### src/rtl/aes_stream_arbiter_if.sv
// Requester, cipher and result signals of the AES stream arbiter, bundled with
// the arbiter (slave) and environment (master) views.
interface aes_stream_arbiter_if;
  logic [1:0] req_i;
  logic [7:0] key0_i;
  logic [7:0] key1_i;
  logic [7:0] data0_i;
  logic [7:0] data1_i;
  logic [1:0] valid_i;
  logic [1:0] last_i;
  logic [1:0] ready_o;

  logic       cip_new_message;
  logic [7:0] cip_key;
  logic [7:0] cip_data_in;
  logic       cip_valid_in;
  logic [7:0] cip_data_out;
  logic       cip_valid_out;

  logic [7:0] out_data;
  logic [1:0] out_valid;
  logic [1:0] grant_o;
  logic       err_o;

  modport slave (
    input  req_i, key0_i, key1_i, data0_i, data1_i, valid_i, last_i,
    input  cip_data_out, cip_valid_out,
    output ready_o, cip_new_message, cip_key, cip_data_in, cip_valid_in,
    output out_data, out_valid, grant_o, err_o
  );

  modport master (
    output req_i, key0_i, key1_i, data0_i, data1_i, valid_i, last_i,
    output cip_data_out, cip_valid_out,
    input  ready_o, cip_new_message, cip_key, cip_data_in, cip_valid_in,
    input  out_data, out_valid, grant_o, err_o
  );
endinterface

### src/rtl/aes_stream_arbiter.sv
// Two-requester arbiter feeding a shared byte-stream cipher and routing results back.
// Define ARB_ROUND_ROBIN_EN for round-robin arbitration; default is fixed priority (requester 0).
module aes_stream_arbiter #(
  parameter int MAX_OUT = 16
) (
  input  logic              clk,
  input  logic              reset,
  aes_stream_arbiter_if.slave bus
);

  localparam logic [7:0] MAX_OUT_C = 8'(MAX_OUT);

  typedef enum logic [1:0] {
    IDLE   = 2'd0,
    START  = 2'd1,
    STREAM = 2'd2,
    DRAIN  = 2'd3
  } state_t;

  state_t     state_reg, state_next;
  logic       owner_reg, owner_next;
  logic [1:0] grant_reg, grant_next;
  logic [7:0] key_reg, key_next;
  logic [7:0] outstanding_reg, outstanding_next;
  logic       err_reg, err_next;

  logic       winner;
  logic       room;
  logic       accept;
  logic       owner_last;
  logic [1:0] ready_vec;
  logic [1:0] out_valid_vec;

`ifdef ARB_ROUND_ROBIN_EN
  // rr_ptr_reg names the requester that wins a tie; the previous owner loses it.
  logic rr_ptr_reg, rr_ptr_next;

  always_comb begin
    if (bus.req_i == 2'b11) begin
      winner = rr_ptr_reg;
    end else begin
      winner = ~bus.req_i[0];
    end
  end

  always_comb begin
    rr_ptr_next = rr_ptr_reg;
    if (state_reg == IDLE && (|bus.req_i)) begin
      rr_ptr_next = ~winner;
    end
  end

  always_ff @(posedge clk) begin
    if (reset) begin
      rr_ptr_reg <= 1'b0;
    end else begin
      rr_ptr_reg <= rr_ptr_next;
    end
  end
`else
  always_comb begin
    winner = ~bus.req_i[0];
  end
`endif

  assign room       = (outstanding_reg < MAX_OUT_C);
  assign owner_last = bus.last_i[owner_reg];

  for (genvar gi = 0; gi < 2; gi++) begin : g_req
    assign ready_vec[gi]     = (state_reg == STREAM) && (owner_reg == 1'(gi)) && room;
    assign out_valid_vec[gi] = (state_reg != IDLE) && (owner_reg == 1'(gi)) && bus.cip_valid_out;
  end

  assign accept = |(ready_vec & bus.valid_i);

  // Next-state logic; ownership changes only at IDLE arbitration and after drain.
  always_comb begin
    state_next = state_reg;
    owner_next = owner_reg;
    grant_next = grant_reg;
    key_next   = key_reg;
    case (state_reg)
      IDLE: begin
        if (|bus.req_i) begin
          owner_next = winner;
          grant_next = winner ? 2'b10 : 2'b01;
          key_next   = winner ? bus.key1_i : bus.key0_i;
          state_next = START;
        end
      end
      START: begin
        state_next = STREAM;
      end
      STREAM: begin
        if (accept && owner_last) begin
          state_next = DRAIN;
        end
      end
      DRAIN: begin
        if (outstanding_reg == 8'd0) begin
          grant_next = 2'b00;
          state_next = IDLE;
        end
      end
      default: begin
        state_next = IDLE;
      end
    endcase
  end

  // Simultaneous issue and return cancel; a return with nothing outstanding is an error.
  always_comb begin
    outstanding_next = outstanding_reg;
    err_next         = err_reg;
    if (accept && !bus.cip_valid_out) begin
      outstanding_next = outstanding_reg + 8'd1;
    end else if (!accept && bus.cip_valid_out) begin
      if (outstanding_reg == 8'd0) begin
        err_next = 1'b1;
      end else begin
        outstanding_next = outstanding_reg - 8'd1;
      end
    end
    if (state_reg == IDLE && bus.cip_valid_out) begin
      err_next = 1'b1;
    end
  end

  always_ff @(posedge clk) begin
    if (reset) begin
      state_reg <= IDLE;
    end else begin
      state_reg <= state_next;
    end
  end

  always_ff @(posedge clk) begin
    if (reset) begin
      owner_reg       <= 1'b0;
      grant_reg       <= 2'b00;
      key_reg         <= 8'd0;
      outstanding_reg <= 8'd0;
      err_reg         <= 1'b0;
    end else begin
      owner_reg       <= owner_next;
      grant_reg       <= grant_next;
      key_reg         <= key_next;
      outstanding_reg <= outstanding_next;
      err_reg         <= err_next;
    end
  end

  assign bus.ready_o         = ready_vec;
  assign bus.cip_new_message = (state_reg == START);
  assign bus.cip_key         = key_reg;
  assign bus.cip_valid_in    = accept;
  assign bus.cip_data_in     = owner_reg ? bus.data1_i : bus.data0_i;
  assign bus.out_data        = bus.cip_data_out;
  assign bus.out_valid       = out_valid_vec;
  assign bus.grant_o         = grant_reg;
  assign bus.err_o           = err_reg;

endmodule

### src/flat_wrapper.sv
// flat-port wrapper written by rule: the top's interface ports become plain ports
module aes_stream_arbiter_flat 
#(
  parameter int MAX_OUT = 16
)
  (clk, reset, bus_req_i, bus_key0_i, bus_key1_i, bus_data0_i, bus_data1_i, bus_valid_i, bus_last_i, bus_cip_data_out, bus_cip_valid_out, bus_ready_o, bus_cip_new_message, bus_cip_key, bus_cip_data_in, bus_cip_valid_in, bus_out_data, bus_out_valid, bus_grant_o, bus_err_o);
  aes_stream_arbiter_if bus_i ();
  input  logic clk;
  input  logic reset;
  input wire logic [$bits(bus_i.req_i)-1:0] bus_req_i;
  input wire logic [$bits(bus_i.key0_i)-1:0] bus_key0_i;
  input wire logic [$bits(bus_i.key1_i)-1:0] bus_key1_i;
  input wire logic [$bits(bus_i.data0_i)-1:0] bus_data0_i;
  input wire logic [$bits(bus_i.data1_i)-1:0] bus_data1_i;
  input wire logic [$bits(bus_i.valid_i)-1:0] bus_valid_i;
  input wire logic [$bits(bus_i.last_i)-1:0] bus_last_i;
  input wire logic [$bits(bus_i.cip_data_out)-1:0] bus_cip_data_out;
  input wire logic [$bits(bus_i.cip_valid_out)-1:0] bus_cip_valid_out;
  output wire logic [$bits(bus_i.ready_o)-1:0] bus_ready_o;
  output wire logic [$bits(bus_i.cip_new_message)-1:0] bus_cip_new_message;
  output wire logic [$bits(bus_i.cip_key)-1:0] bus_cip_key;
  output wire logic [$bits(bus_i.cip_data_in)-1:0] bus_cip_data_in;
  output wire logic [$bits(bus_i.cip_valid_in)-1:0] bus_cip_valid_in;
  output wire logic [$bits(bus_i.out_data)-1:0] bus_out_data;
  output wire logic [$bits(bus_i.out_valid)-1:0] bus_out_valid;
  output wire logic [$bits(bus_i.grant_o)-1:0] bus_grant_o;
  output wire logic [$bits(bus_i.err_o)-1:0] bus_err_o;
  assign bus_i.req_i = bus_req_i;
  assign bus_i.key0_i = bus_key0_i;
  assign bus_i.key1_i = bus_key1_i;
  assign bus_i.data0_i = bus_data0_i;
  assign bus_i.data1_i = bus_data1_i;
  assign bus_i.valid_i = bus_valid_i;
  assign bus_i.last_i = bus_last_i;
  assign bus_i.cip_data_out = bus_cip_data_out;
  assign bus_i.cip_valid_out = bus_cip_valid_out;
  assign bus_ready_o = bus_i.ready_o;
  assign bus_cip_new_message = bus_i.cip_new_message;
  assign bus_cip_key = bus_i.cip_key;
  assign bus_cip_data_in = bus_i.cip_data_in;
  assign bus_cip_valid_in = bus_i.cip_valid_in;
  assign bus_out_data = bus_i.out_data;
  assign bus_out_valid = bus_i.out_valid;
  assign bus_grant_o = bus_i.grant_o;
  assign bus_err_o = bus_i.err_o;
  aes_stream_arbiter #(.MAX_OUT(MAX_OUT)) u_core (.clk(clk), .reset(reset), .bus(bus_i));
endmodule
### config.mk
export PLATFORM = ihp-sg13g2
export DESIGN_NAME = aes_stream_arbiter_flat
export DESIGN_NICKNAME = d
export VERILOG_FILES = /design/src/rtl/aes_stream_arbiter_if.sv /design/src/rtl/aes_stream_arbiter.sv /design/src/flat_wrapper.sv
export SDC_FILE = /design/constraint.sdc
export NUM_CORES = 1
export LEC_CHECK = 0
export ABC_AREA = 0
export ABC_CLOCK_PERIOD_IN_PS = 1380
export BUFFER_PORTS_ARGS = -buffer_cell sg13g2_buf_1
export CORE_UTILIZATION = 47
export CTS_CLUSTER_SIZE = 6
export DETAILED_ROUTE_END_ITERATION = 16
export GPL_TIMING_DRIVEN = 0
export PLACE_DENSITY_LB_ADDON = 0.15
export SLEW_MARGIN = 10
export SYNTH_ARGS = -nofsm -noshare
export SYNTH_HDL_FRONTEND = slang
export SYNTH_SLANG_ARGS = --single-unit
export TNS_END_PERCENT = 30
### constraint.sdc
create_clock -name clk -period 1.38 [get_ports clk]
set_input_delay 0.138 -clock clk [delete_from_list [all_inputs] [get_ports clk]]
set_output_delay 0.138 -clock clk [all_outputs]
set_load 0.01 [all_outputs]
* Word-level counts from Yosys, hierarchy flattened
Index checks and enable logic that the tools add are counted.
** Cells by class
- Divide/modulo/power cells :: 0
- Reduce and logical (&&, ||, !) cells :: 28
- $mul :: 0
- Bitwise logic cells :: 3
- $lt $le $gt $ge :: 2
- Shifts and indexed selects :: 0
- Eq/ne operators :: 8
- $add $sub $neg :: 2
- Muxes and demuxes :: 18
** Operator list (count)
- $mux W8 :: 5
- $logic_and A1 B1 Y1 :: 12
- $mux W2 :: 5
- $reduce_bool A2 Y1 :: 5
- $reduce_and A3 Y1 :: 3
- $add A8 B1 Y8 const B :: 1
- $logic_not A8 Y1 :: 1
- $lt A8 B5 Y1 const B :: 1
- $pmux W2 S4 :: 1
- $sub A8 B1 Y8 const B :: 1
- $mux W1 :: 6
- $ne A2 B2 Y1 const B :: 3
- $eq A2 B2 Y1 const B :: 2
- $ne A2 B1 Y1 const B :: 2
- $pmux W2 S2 :: 1
- $reduce_and A2 Y1 :: 2
- $reduce_or A2 Y1 :: 2
- $and A2 B2 Y2 :: 1
- $eq A2 B1 Y1 const B :: 1
- $logic_not A1 Y1 :: 2
- $logic_not A2 Y1 :: 1
- $lt A1 B2 Y1 const B :: 1
- $not A1 Y1 :: 2
** Word-level totals
- Bits in read-only memories :: 0
- Bits in registers :: 22
- Latch bits :: 0
- Word-level logic and storage cells :: 67
- Memory bits (writable) :: 0
- Memories :: 0

* Longest topological paths before layout
Gate-level depths: netlist (run 1).
- Word-level depth :: 10
- Gate-level depth with buffers :: 6

* Worst setup path before layout (run 1)
Ideal clock, no wire load.
- Path type :: reg-to-reg
- Start :: reg u_core.outstanding_reg[4]
- End :: reg u_core.outstanding_reg[3]
- Arrival :: 0.983 ns
- Period minus slack after synthesis :: 1.104 ns
- Cell stages (with the launch flop) :: 7
- Setup slack :: 0.276 ns
- Required time :: 1.258 ns
- Cell sequence :: dfrbpq_1 nor4_2 nand3_1 buf_4 and2_1 a21oi_2 mux2_1
** Between the ends
- Word-level cells in the longest chain between the ends :: 8
** Ends and longest elaborated chain
- start: declaration :: line aes_stream_arbiter.sv:24 : logic [7:0] outstanding_reg, outstanding_next;
- start signal: assignment :: line aes_stream_arbiter.sv:148 : outstanding_reg <= outstanding_next;
- $lt A8 B5 Y1 :: line aes_stream_arbiter.sv:66 : assign room = (outstanding_reg < MAX_OUT_C);
- $logic_and A1 B1 Y1 :: line aes_stream_arbiter.sv:70 : assign ready_vec[gi] = (state_reg == STREAM) && (owner_reg == 1'(gi)) && room;
- $and A2 B2 Y2 :: line aes_stream_arbiter.sv:74 : assign accept = |(ready_vec & bus.valid_i);
- $reduce_or A2 Y1 :: line aes_stream_arbiter.sv:74
- $logic_not A1 Y1 :: line aes_stream_arbiter.sv:117 : end else if (!accept && bus.cip_valid_out) begin
- $logic_and A1 B1 Y1 :: line aes_stream_arbiter.sv:117
- $reduce_bool A2 Y1 (no source line)
- $reduce_and A2 Y1 (no source line)
Parallel ways exist; a longest one is shown, timed or not.
A chain may end at the register's enable or synchronous reset.

* Worst setup path after layout (run 1)
- Start :: reg u_core.outstanding_reg[4]
- End :: out bus_cip_valid_in
** Between the ends
- Word-level cells in the longest chain between the ends :: 4
** Ends and longest elaborated chain
- $lt A8 B5 Y1 * :: line aes_stream_arbiter.sv:66
- $logic_and A1 B1 Y1 :: line aes_stream_arbiter.sv:70
- $and A2 B2 Y2 * :: line aes_stream_arbiter.sv:74
- $reduce_or A2 Y1 * :: line aes_stream_arbiter.sv:74
- end: declaration :: line flat_wrapper.sv:23 : output wire logic [$bits(bus_i.cip_valid_in)-1:0] bus_cip_valid_in;
Mark *: on every way between the ends. The rest lies on a longest branch, timed or not.

==> results of run 1 <==
-- through the flow --
stage	cell area [µm²]	power [µW]	setup WS (ns)	hold slack (ns)	util, %
after detailed placement	3180	1600	0.143	0.282	65.2
after global placement	3120	1580	0.140	0.276	64.1
after floorplan	2600	1420	0.276	0.258	-
after CTS	3260	1880	0.110	0.124	67.0
after global routing	3260	1960	0.0270	0.130	67.0
final	3260	1870	0.122	0.130	67.0
-- cell usage in the layout, fill, tap and decap left out --
master / instances
a21o_1: 1
a21oi_1: 7
a21oi_2: 1
a221oi_1: 3
and2_1: 2
buf_1: 94
buf_4: 6
dfrbpq_1: 22
inv_1: 7
mux2_1: 13
nand2_1: 6
nand2b_1: 8
nand3_1: 8
nand3b_1: 1
nand4_1: 2
nor2_1: 31
nor2_2: 1
nor2b_1: 6
nor3_1: 12
nor3_2: 1
nor4_1: 8
nor4_2: 2
o21ai_1: 3
tiehi: 22
xnor2_1: 2
-- worst paths after layout --
check | end | slack [ns] | from
min | u_core.bus.cip_key[2]$_SDFFE_PP0P_ | 0.13 | bus_key0_i[2]
max | bus_cip_valid_in | 0.12 | u_core.outstanding_reg[4]$_SDFFE_PP0P_
max reg2reg | u_core.outstanding_reg[3]$_SDFFE_PP0P_ | 0.14 | u_core.outstanding_reg[4]$_SDFFE_PP0P_
min reg2reg | u_core.bus.err_o$_SDFFE_PP0P_ | 0.29 | u_core.bus.err_o$_SDFFE_PP0P_
-- kinds of logic after synthesis --
logic type	after synthesis	share of synthesized area, %
DFF	22	44.0
xor gates and xnor gates	2	1.19
muxes	13	9.63
other	1	0.296
AOI/OAI and AO/OA	15	6.59
buffers and inverters	21	6.15
and+or+nand+nor	88	32.1
-- worst max-delay path: stages (launching register included) --
cell and delay [ns]:
dfrbpq_1 0.21, nor4_2 0.31, nand3_1 0.14, buf_4 0.13
inv_1 0.05, buf_1 0.09
-- routing by layer --
metal	share of wire (%)	wire (µm)
Metal2	49	2790
Metal3	50	2850
Metal4	1.5	86
Metal5	0	0
-- layout make-up --
cell class                      count  share of cell area, %
Timing Repair Buffer               79                   17.6
Clock buffer                        5                   2.23
Buffer                             16                   3.79
Multi-Input combinational cell    118                   37.2
Tie cell                           22                   4.90
Clock inverter                      2                  0.334
Sequential cell                    22                   33.1
Inverter                            5                  0.835
-- power groups by stage --
stage	registers, µW	clock network, µW	logic, µW
CTS	1060	284	533
detailed placement	1070	0	528
finish	1060	277	532
global route	1070	305	589
floorplan	1070	0	355
global placement	1070	0	508
==> out/results.tsv, run 1 <==
stage	metric	value	unit
run_status	status	finished clean	
grt	vias in the first global route	1392	
synthesis	Yosys top cell by area	dfrbpq_1	
grt	first-pass GRT wire length	8.80	mm
cts	Post-CTS Setup Inserts	0	
cts	CTS clk-pin slew, worst paths	0.04	ns
worst_setup_path	maximum fanout along the worst path	8	
final_layout	multi-input logic area	1210	µm²
pwr	NetSw	481	µW
synthesis	synth unique cells	25	
synthesis	main area contributors after synthesis	dfrbpq_1 44%, mux2_1 9.6%, nor2_1 9.2%, buf_1 4.4%, nor3_1 4.4%	
placed_design	detailed placement HPWL	4.88	mm
final_layout	# fillers	262	
synthesis	ys flop type	dfrbpq_1	
routing	DR vias	1369	
synthesis	Synth top area share	44.0	%
synthesis	flops & latches, synth	22	
routing	WL/cell	21.3	µm
final_layout	fraction of layout cells with a size suffix above 1	4.09	%
pwr	Sw Share	25.8	%
cts	post-cts hold buffer count	0	
sta	Tmin final	1.26	ns
final_layout	Antenna diodes	0	
floorplanning	Tapcells	0	
floorplanning	vertical die dimension	107	µm
worst_setup_path	Worst EP required	1.24	ns
sta	setup violators final	0	
sta	Final Cycle Share	91.1	%
cts	clock tree buffer depth	2	
synthesis	post-synthesis sequential area ratio	44.0	%
pwr	Pleak	0.112	µW
synthesis	top cells by count, synth	31 x nor2_1, 22 x dfrbpq_1, 15 x buf_1	
run	maxcap violations	0	
worst_setup_path	CP Launch Type	flop	
routing	final WL	5.73	mm
pwr	Peak VDD IR	0.00332	V
pwr	Clock power frac	14.8	%
cts	CTS tree	built	
grt	most used routing layer	Metal2	
cts	Num CTS Buffers	5	
routing	first drt pass iteration count	6	
placed_design	RePlAce Congestion	0.531	
sta	Setup TNS	0	ns
final_layout	Layout area overhead	33.0	%
cts	Worst-Skew Late Latency	0.19	ns
synthesis	top-count cell post-synth	nor2_1	
worst_setup_path	CP endpoint kind	primary output	
cts	post-cts sizing count	0	
synthesis	syn_area_per_cell	15.1	µm²
sta	pins over their fanout limit	0	
sta	Slew HR	87.8	%
sta	Max Slew Vio Count	0	
pwr	Logic pwr share	28.5	%
pwr	Reg power frac	56.7	%
synthesis	Post-Syn Area	2450	µm²
grt	global route total overflow	0	
sta	Peak Freq	0.795	GHz
grt	GRT Resource Usage Total	6.94	%
sta	Hold Vio Cnt, Final	0	
sta	Worst Tran Pin Value	0.306	ns
routing	First DRT Iteration DRCs	57	
placed_design	Port Buffers	71	
cts	CTS H-tree depth	2	
grt	initial antenna violation count	0	
worst_hold_path	Hold Path Cell Cnt	3	
grt	Metal3 Usage GRT	11.6	%
floorplanning	chip width	107	µm
routing	Detail Route Antenna Nets	0	
cts	sinks on the clock net	22	
floorplanning	initial core utilization	50.3	%
synthesis	Synth warnings	1	
pwr	Power Dens Cells	573	nW/µm²
worst_setup_path	crit path DAT	1.12	ns
floorplanning	core area	4870	µm²
grt	Metal2 GRT Util	16.7	%
pwr	Pint	1390	µW
worst_setup_path	crit path kind	reg2out	
cts	root buffer cell	buf_4	
worst_hold_path	Hold WC Path Type	in2reg	
routing	vias per cell	5.09	
synthesis	Syn Inst Count	162	
worst_setup_path	Reg2Reg Depth	6	
routing	DRC	0	
floorplanning	Die ar.	11500	µm²
final_layout	fin cells	269	
floorplanning	I/O pin total	82	
grt	Metal4 Use GR	0	%
grt	pin count of the biggest net entering global routing	9	
final_layout	Reg area	1080	µm²
sta	RSZ-0062 raised after global routing	no	
floorplanning	row count	18	
placed_design	DP Cell Count	262	
final_layout	Final #Nets	318	
sta	final clock skew	0.00298	ns
No activity file was read; power rests on OpenSTA's default activity.
==> inputs of run 2 (changes only) <==
- GPL_TIMING_DRIVEN: 0 -> not set
==> out/results.tsv, run 2 (same netlist as run 1, synthesis figures left out) <==
stage	metric	value	unit	change
routing	DR vias	1326		-3.1%
routing	final WL	5.67	mm	-0.98%
worst_setup_path	CP endpoint kind	primary output		
sta	Slew HR	88.9	%	+1.1 points
floorplanning	initial core utilization	50.3	%	unchanged
worst_setup_path	cell depth of the worst setup path	5		unchanged
worst_setup_path	cell class contributing the biggest share of worst-path delay	simple AND/OR/NAND/NOR gates		
grt	initial antenna violation count	0		unchanged
sta	pins over their fanout limit	0		unchanged
floorplanning	chip width	107	µm	unchanged
worst_hold_path	Hold WC Path Type	in2reg		
worst_setup_path	CP Launch Type	flop		
cts	sinks on the clock net	22		unchanged
run_status	status	finished clean		
worst_setup_path	Critical Path End	bus_ready_o[1]		
routing	vias per cell	5.26		+3.4%
sta	setup violators final	0		unchanged
final_layout	Final #Nets	301		-5.3%
floorplanning	row count	18		unchanged
floorplanning	Die ar.	11500	µm²	unchanged
worst_setup_path	crit path DAT	1.08	ns	-0.04 ns
worst_setup_path	maximum fanout along the worst path	6		-2
placed_design	Port Buffers	65		-8.5%
cts	CTS tree	built		
sta	Peak Freq	0.822	GHz	+3.4%
pwr	Pleak	0.118	µW	+5.6%
routing	First DRT Iteration DRCs	70		+23%
placed_design	RePlAce Congestion	0.538		+1.3%
worst_setup_path	Critical Path Source	u_core.outstanding_reg[4]$_SDFFE_PP0P_		
worst_setup_path	crit path kind	reg2out		
worst_setup_path	worst reg2reg endpoint	u_core.outstanding_reg[4]$_SDFFE_PP0P_		
sta	Hold Vio Cnt, Final	0		unchanged
cts	CTS H-tree depth	2		unchanged
routing	first drt pass iteration count	4		-2
cts	root buffer cell	buf_4		
routing	Detail Route Antenna Nets	0		unchanged
worst_setup_path	Reg2Reg Setup Slack	0.20	ns	+0.06 ns
cts	Num CTS Buffers	5		unchanged
pwr	Power Dens Cells	593	nW/µm²	+3.6%
grt	global route total overflow	0		unchanged
worst_setup_path	Worst EP required	1.24	ns	about the same
sta	Final Cycle Share	88.1	%	-3.0 points
floorplanning	core area	4870	µm²	unchanged
floorplanning	Tapcells	0		unchanged
final_layout	most common cell after layout, fill and taps aside	buf_1		
floorplanning	vertical die dimension	107	µm	unchanged
worst_setup_path	WP buf/inv	2		-1
cts	clock tree buffer depth	2		unchanged
worst_setup_path	Reg2Reg Depth	7		+1
floorplanning	I/O pin total	82		unchanged
final_layout	Layout area overhead	28.3	%	
grt	pin count of the biggest net entering global routing	9		unchanged
sta	RSZ-0062 raised after global routing	no		
sta	Tmin final	1.22	ns	-0.0416 ns
cts	post-cts hold buffer count	0		unchanged
placed_design	Setup WS pre-CTS	0.153	ns	+0.0103 ns
final_layout	Antenna diodes	0		unchanged
worst_setup_path	slowest CP cell	dfrbpq_1		
final_layout	most frequent cells in the layout	76 x buf_1, 31 x nor2_1, 22 x dfrbpq_1, 22 x tiehi, 13 x mux2_1		
pwr	Peak VDD IR	0.00923	V	+180%
run	maxcap violations	0		unchanged
worst_setup_path	worst-path cell chain	nor4_2 -> buf_1 -> nand2_1 -> nor2_1 -> buf_1		
worst_setup_path	CP most frequent cell	buf_1		
placed_design	detailed placement HPWL	4.79	mm	-1.9%
grt	GRT Resource Usage Total	6.81	%	-0.13 points
sta	Max Slew Vio Count	0		unchanged
final_layout	fraction of layout cells with a size suffix above 1	4.76	%	+0.67 points
routing	DRC	0		unchanged
worst_setup_path	reg2reg start	u_core.outstanding_reg[4]$_SDFFE_PP0P_		
cts	CTS clk-pin slew, worst paths	0.04	ns	about the same
cts	Worst-Skew Late Latency	0.19	ns	about the same
final_layout	fin area	3140	µm²	-3.6%
sta	Worst Tran Pin Value	0.278	ns	-0.0274 ns
worst_setup_path	crit-path max cell delay	0.22	ns	-0.09 ns
routing	WL/cell	22.5	µm	+5.7%
final_layout	# fillers	268		+2.3%
grt	first-pass GRT wire length	8.52	mm	-3.2%
sta	final clock skew	0.00666	ns	+0.00369 ns
sta	Setup TNS	0	ns	unchanged
grt	vias in the first global route	1326		-4.7%
placed_design	DP Area	3020	µm²	-4.8%
sta	setup slack after layout	0.164	ns	+0.0416 ns
==> run 2: worst reg2reg max path, delay by kind of cell, from the launching register on <==
family / cells / stage delay [ns]
flops: 1 / 0.22
compound gates: 1 / 0.11
buf+inv: 2 / 0.20
simple gates: 4 / 0.54
==> run 2: per-layer routing <==
| metal | GRT usage (%) | vias to the layer above | wire length [µm] |
|---|---|---|---|
| Metal1 | - | 728 | - |
| Metal2 | 17.1 | 565 | 2950 |
| Metal3 | 10.8 | 33 | 2570 |
| Metal4 | 0.128 | 0 | 149 |
| Metal5 | 0 | - | 0 |
==> run 2: final cells by class <==
type	count	area, µm²	share of cell area [%]
multi-input cells	118	1210	38.6
flip-flops and latches	22	1080	34.3
repair buffers	78	581	18.5
tie cells	22	160	5.08
clock buffers	5	72.6	2.31
inverters	5	27.2	0.866
clock inverters	2	10.9	0.346
==> run 2: what timing repair did <==
item / 4_1_cts / 5_1_grt
endpoints found under the setup margin: 0 / 2
setup buffers: 0 / 3
gates resized for setup: 0 / 0
==> run 2: worst min path at each step <==
stage | start | to | slack [ns] | cells after the start
2_1_floorplan | bus_key0_i[0] | u_core.bus.cip_key[0]$_SDFFE_PP0P_ | 0.26 | 2
3_3_place_gp | bus_cip_data_out[3] | bus_out_data[3] | 0.28 | 0
3_5_place_dp | bus_cip_data_out[3] | bus_out_data[3] | 0.28 | 0
4_1_cts | bus_key0_i[5] | u_core.bus.cip_key[5]$_SDFFE_PP0P_ | 0.12 | 3
5_1_grt | bus_key0_i[6] | u_core.bus.cip_key[6]$_SDFFE_PP0P_ | 0.11 | 3
6_report | bus_key0_i[1] | u_core.bus.cip_key[1]$_SDFFE_PP0P_ | 0.13 | 3
==> run 2: per-stage QoR <==
step                      instances  hold WS (ns)  power, µW  utilization (%)
after floorplan                 183         0.258       1420                -
after global placement          242         0.276       1560             62.1
after detailed placement        242         0.276       1580             62.1
after CTS                       249         0.118       1870             63.8
after global routing            252         0.109       1970             64.6
final                           252         0.126       1860             64.6
==> run 2: where the power goes <==
group          switching (µW)  internal, µW  total (µW)
logic                     275           243         518
clock network             148           138         286
registers                63.5           997        1060
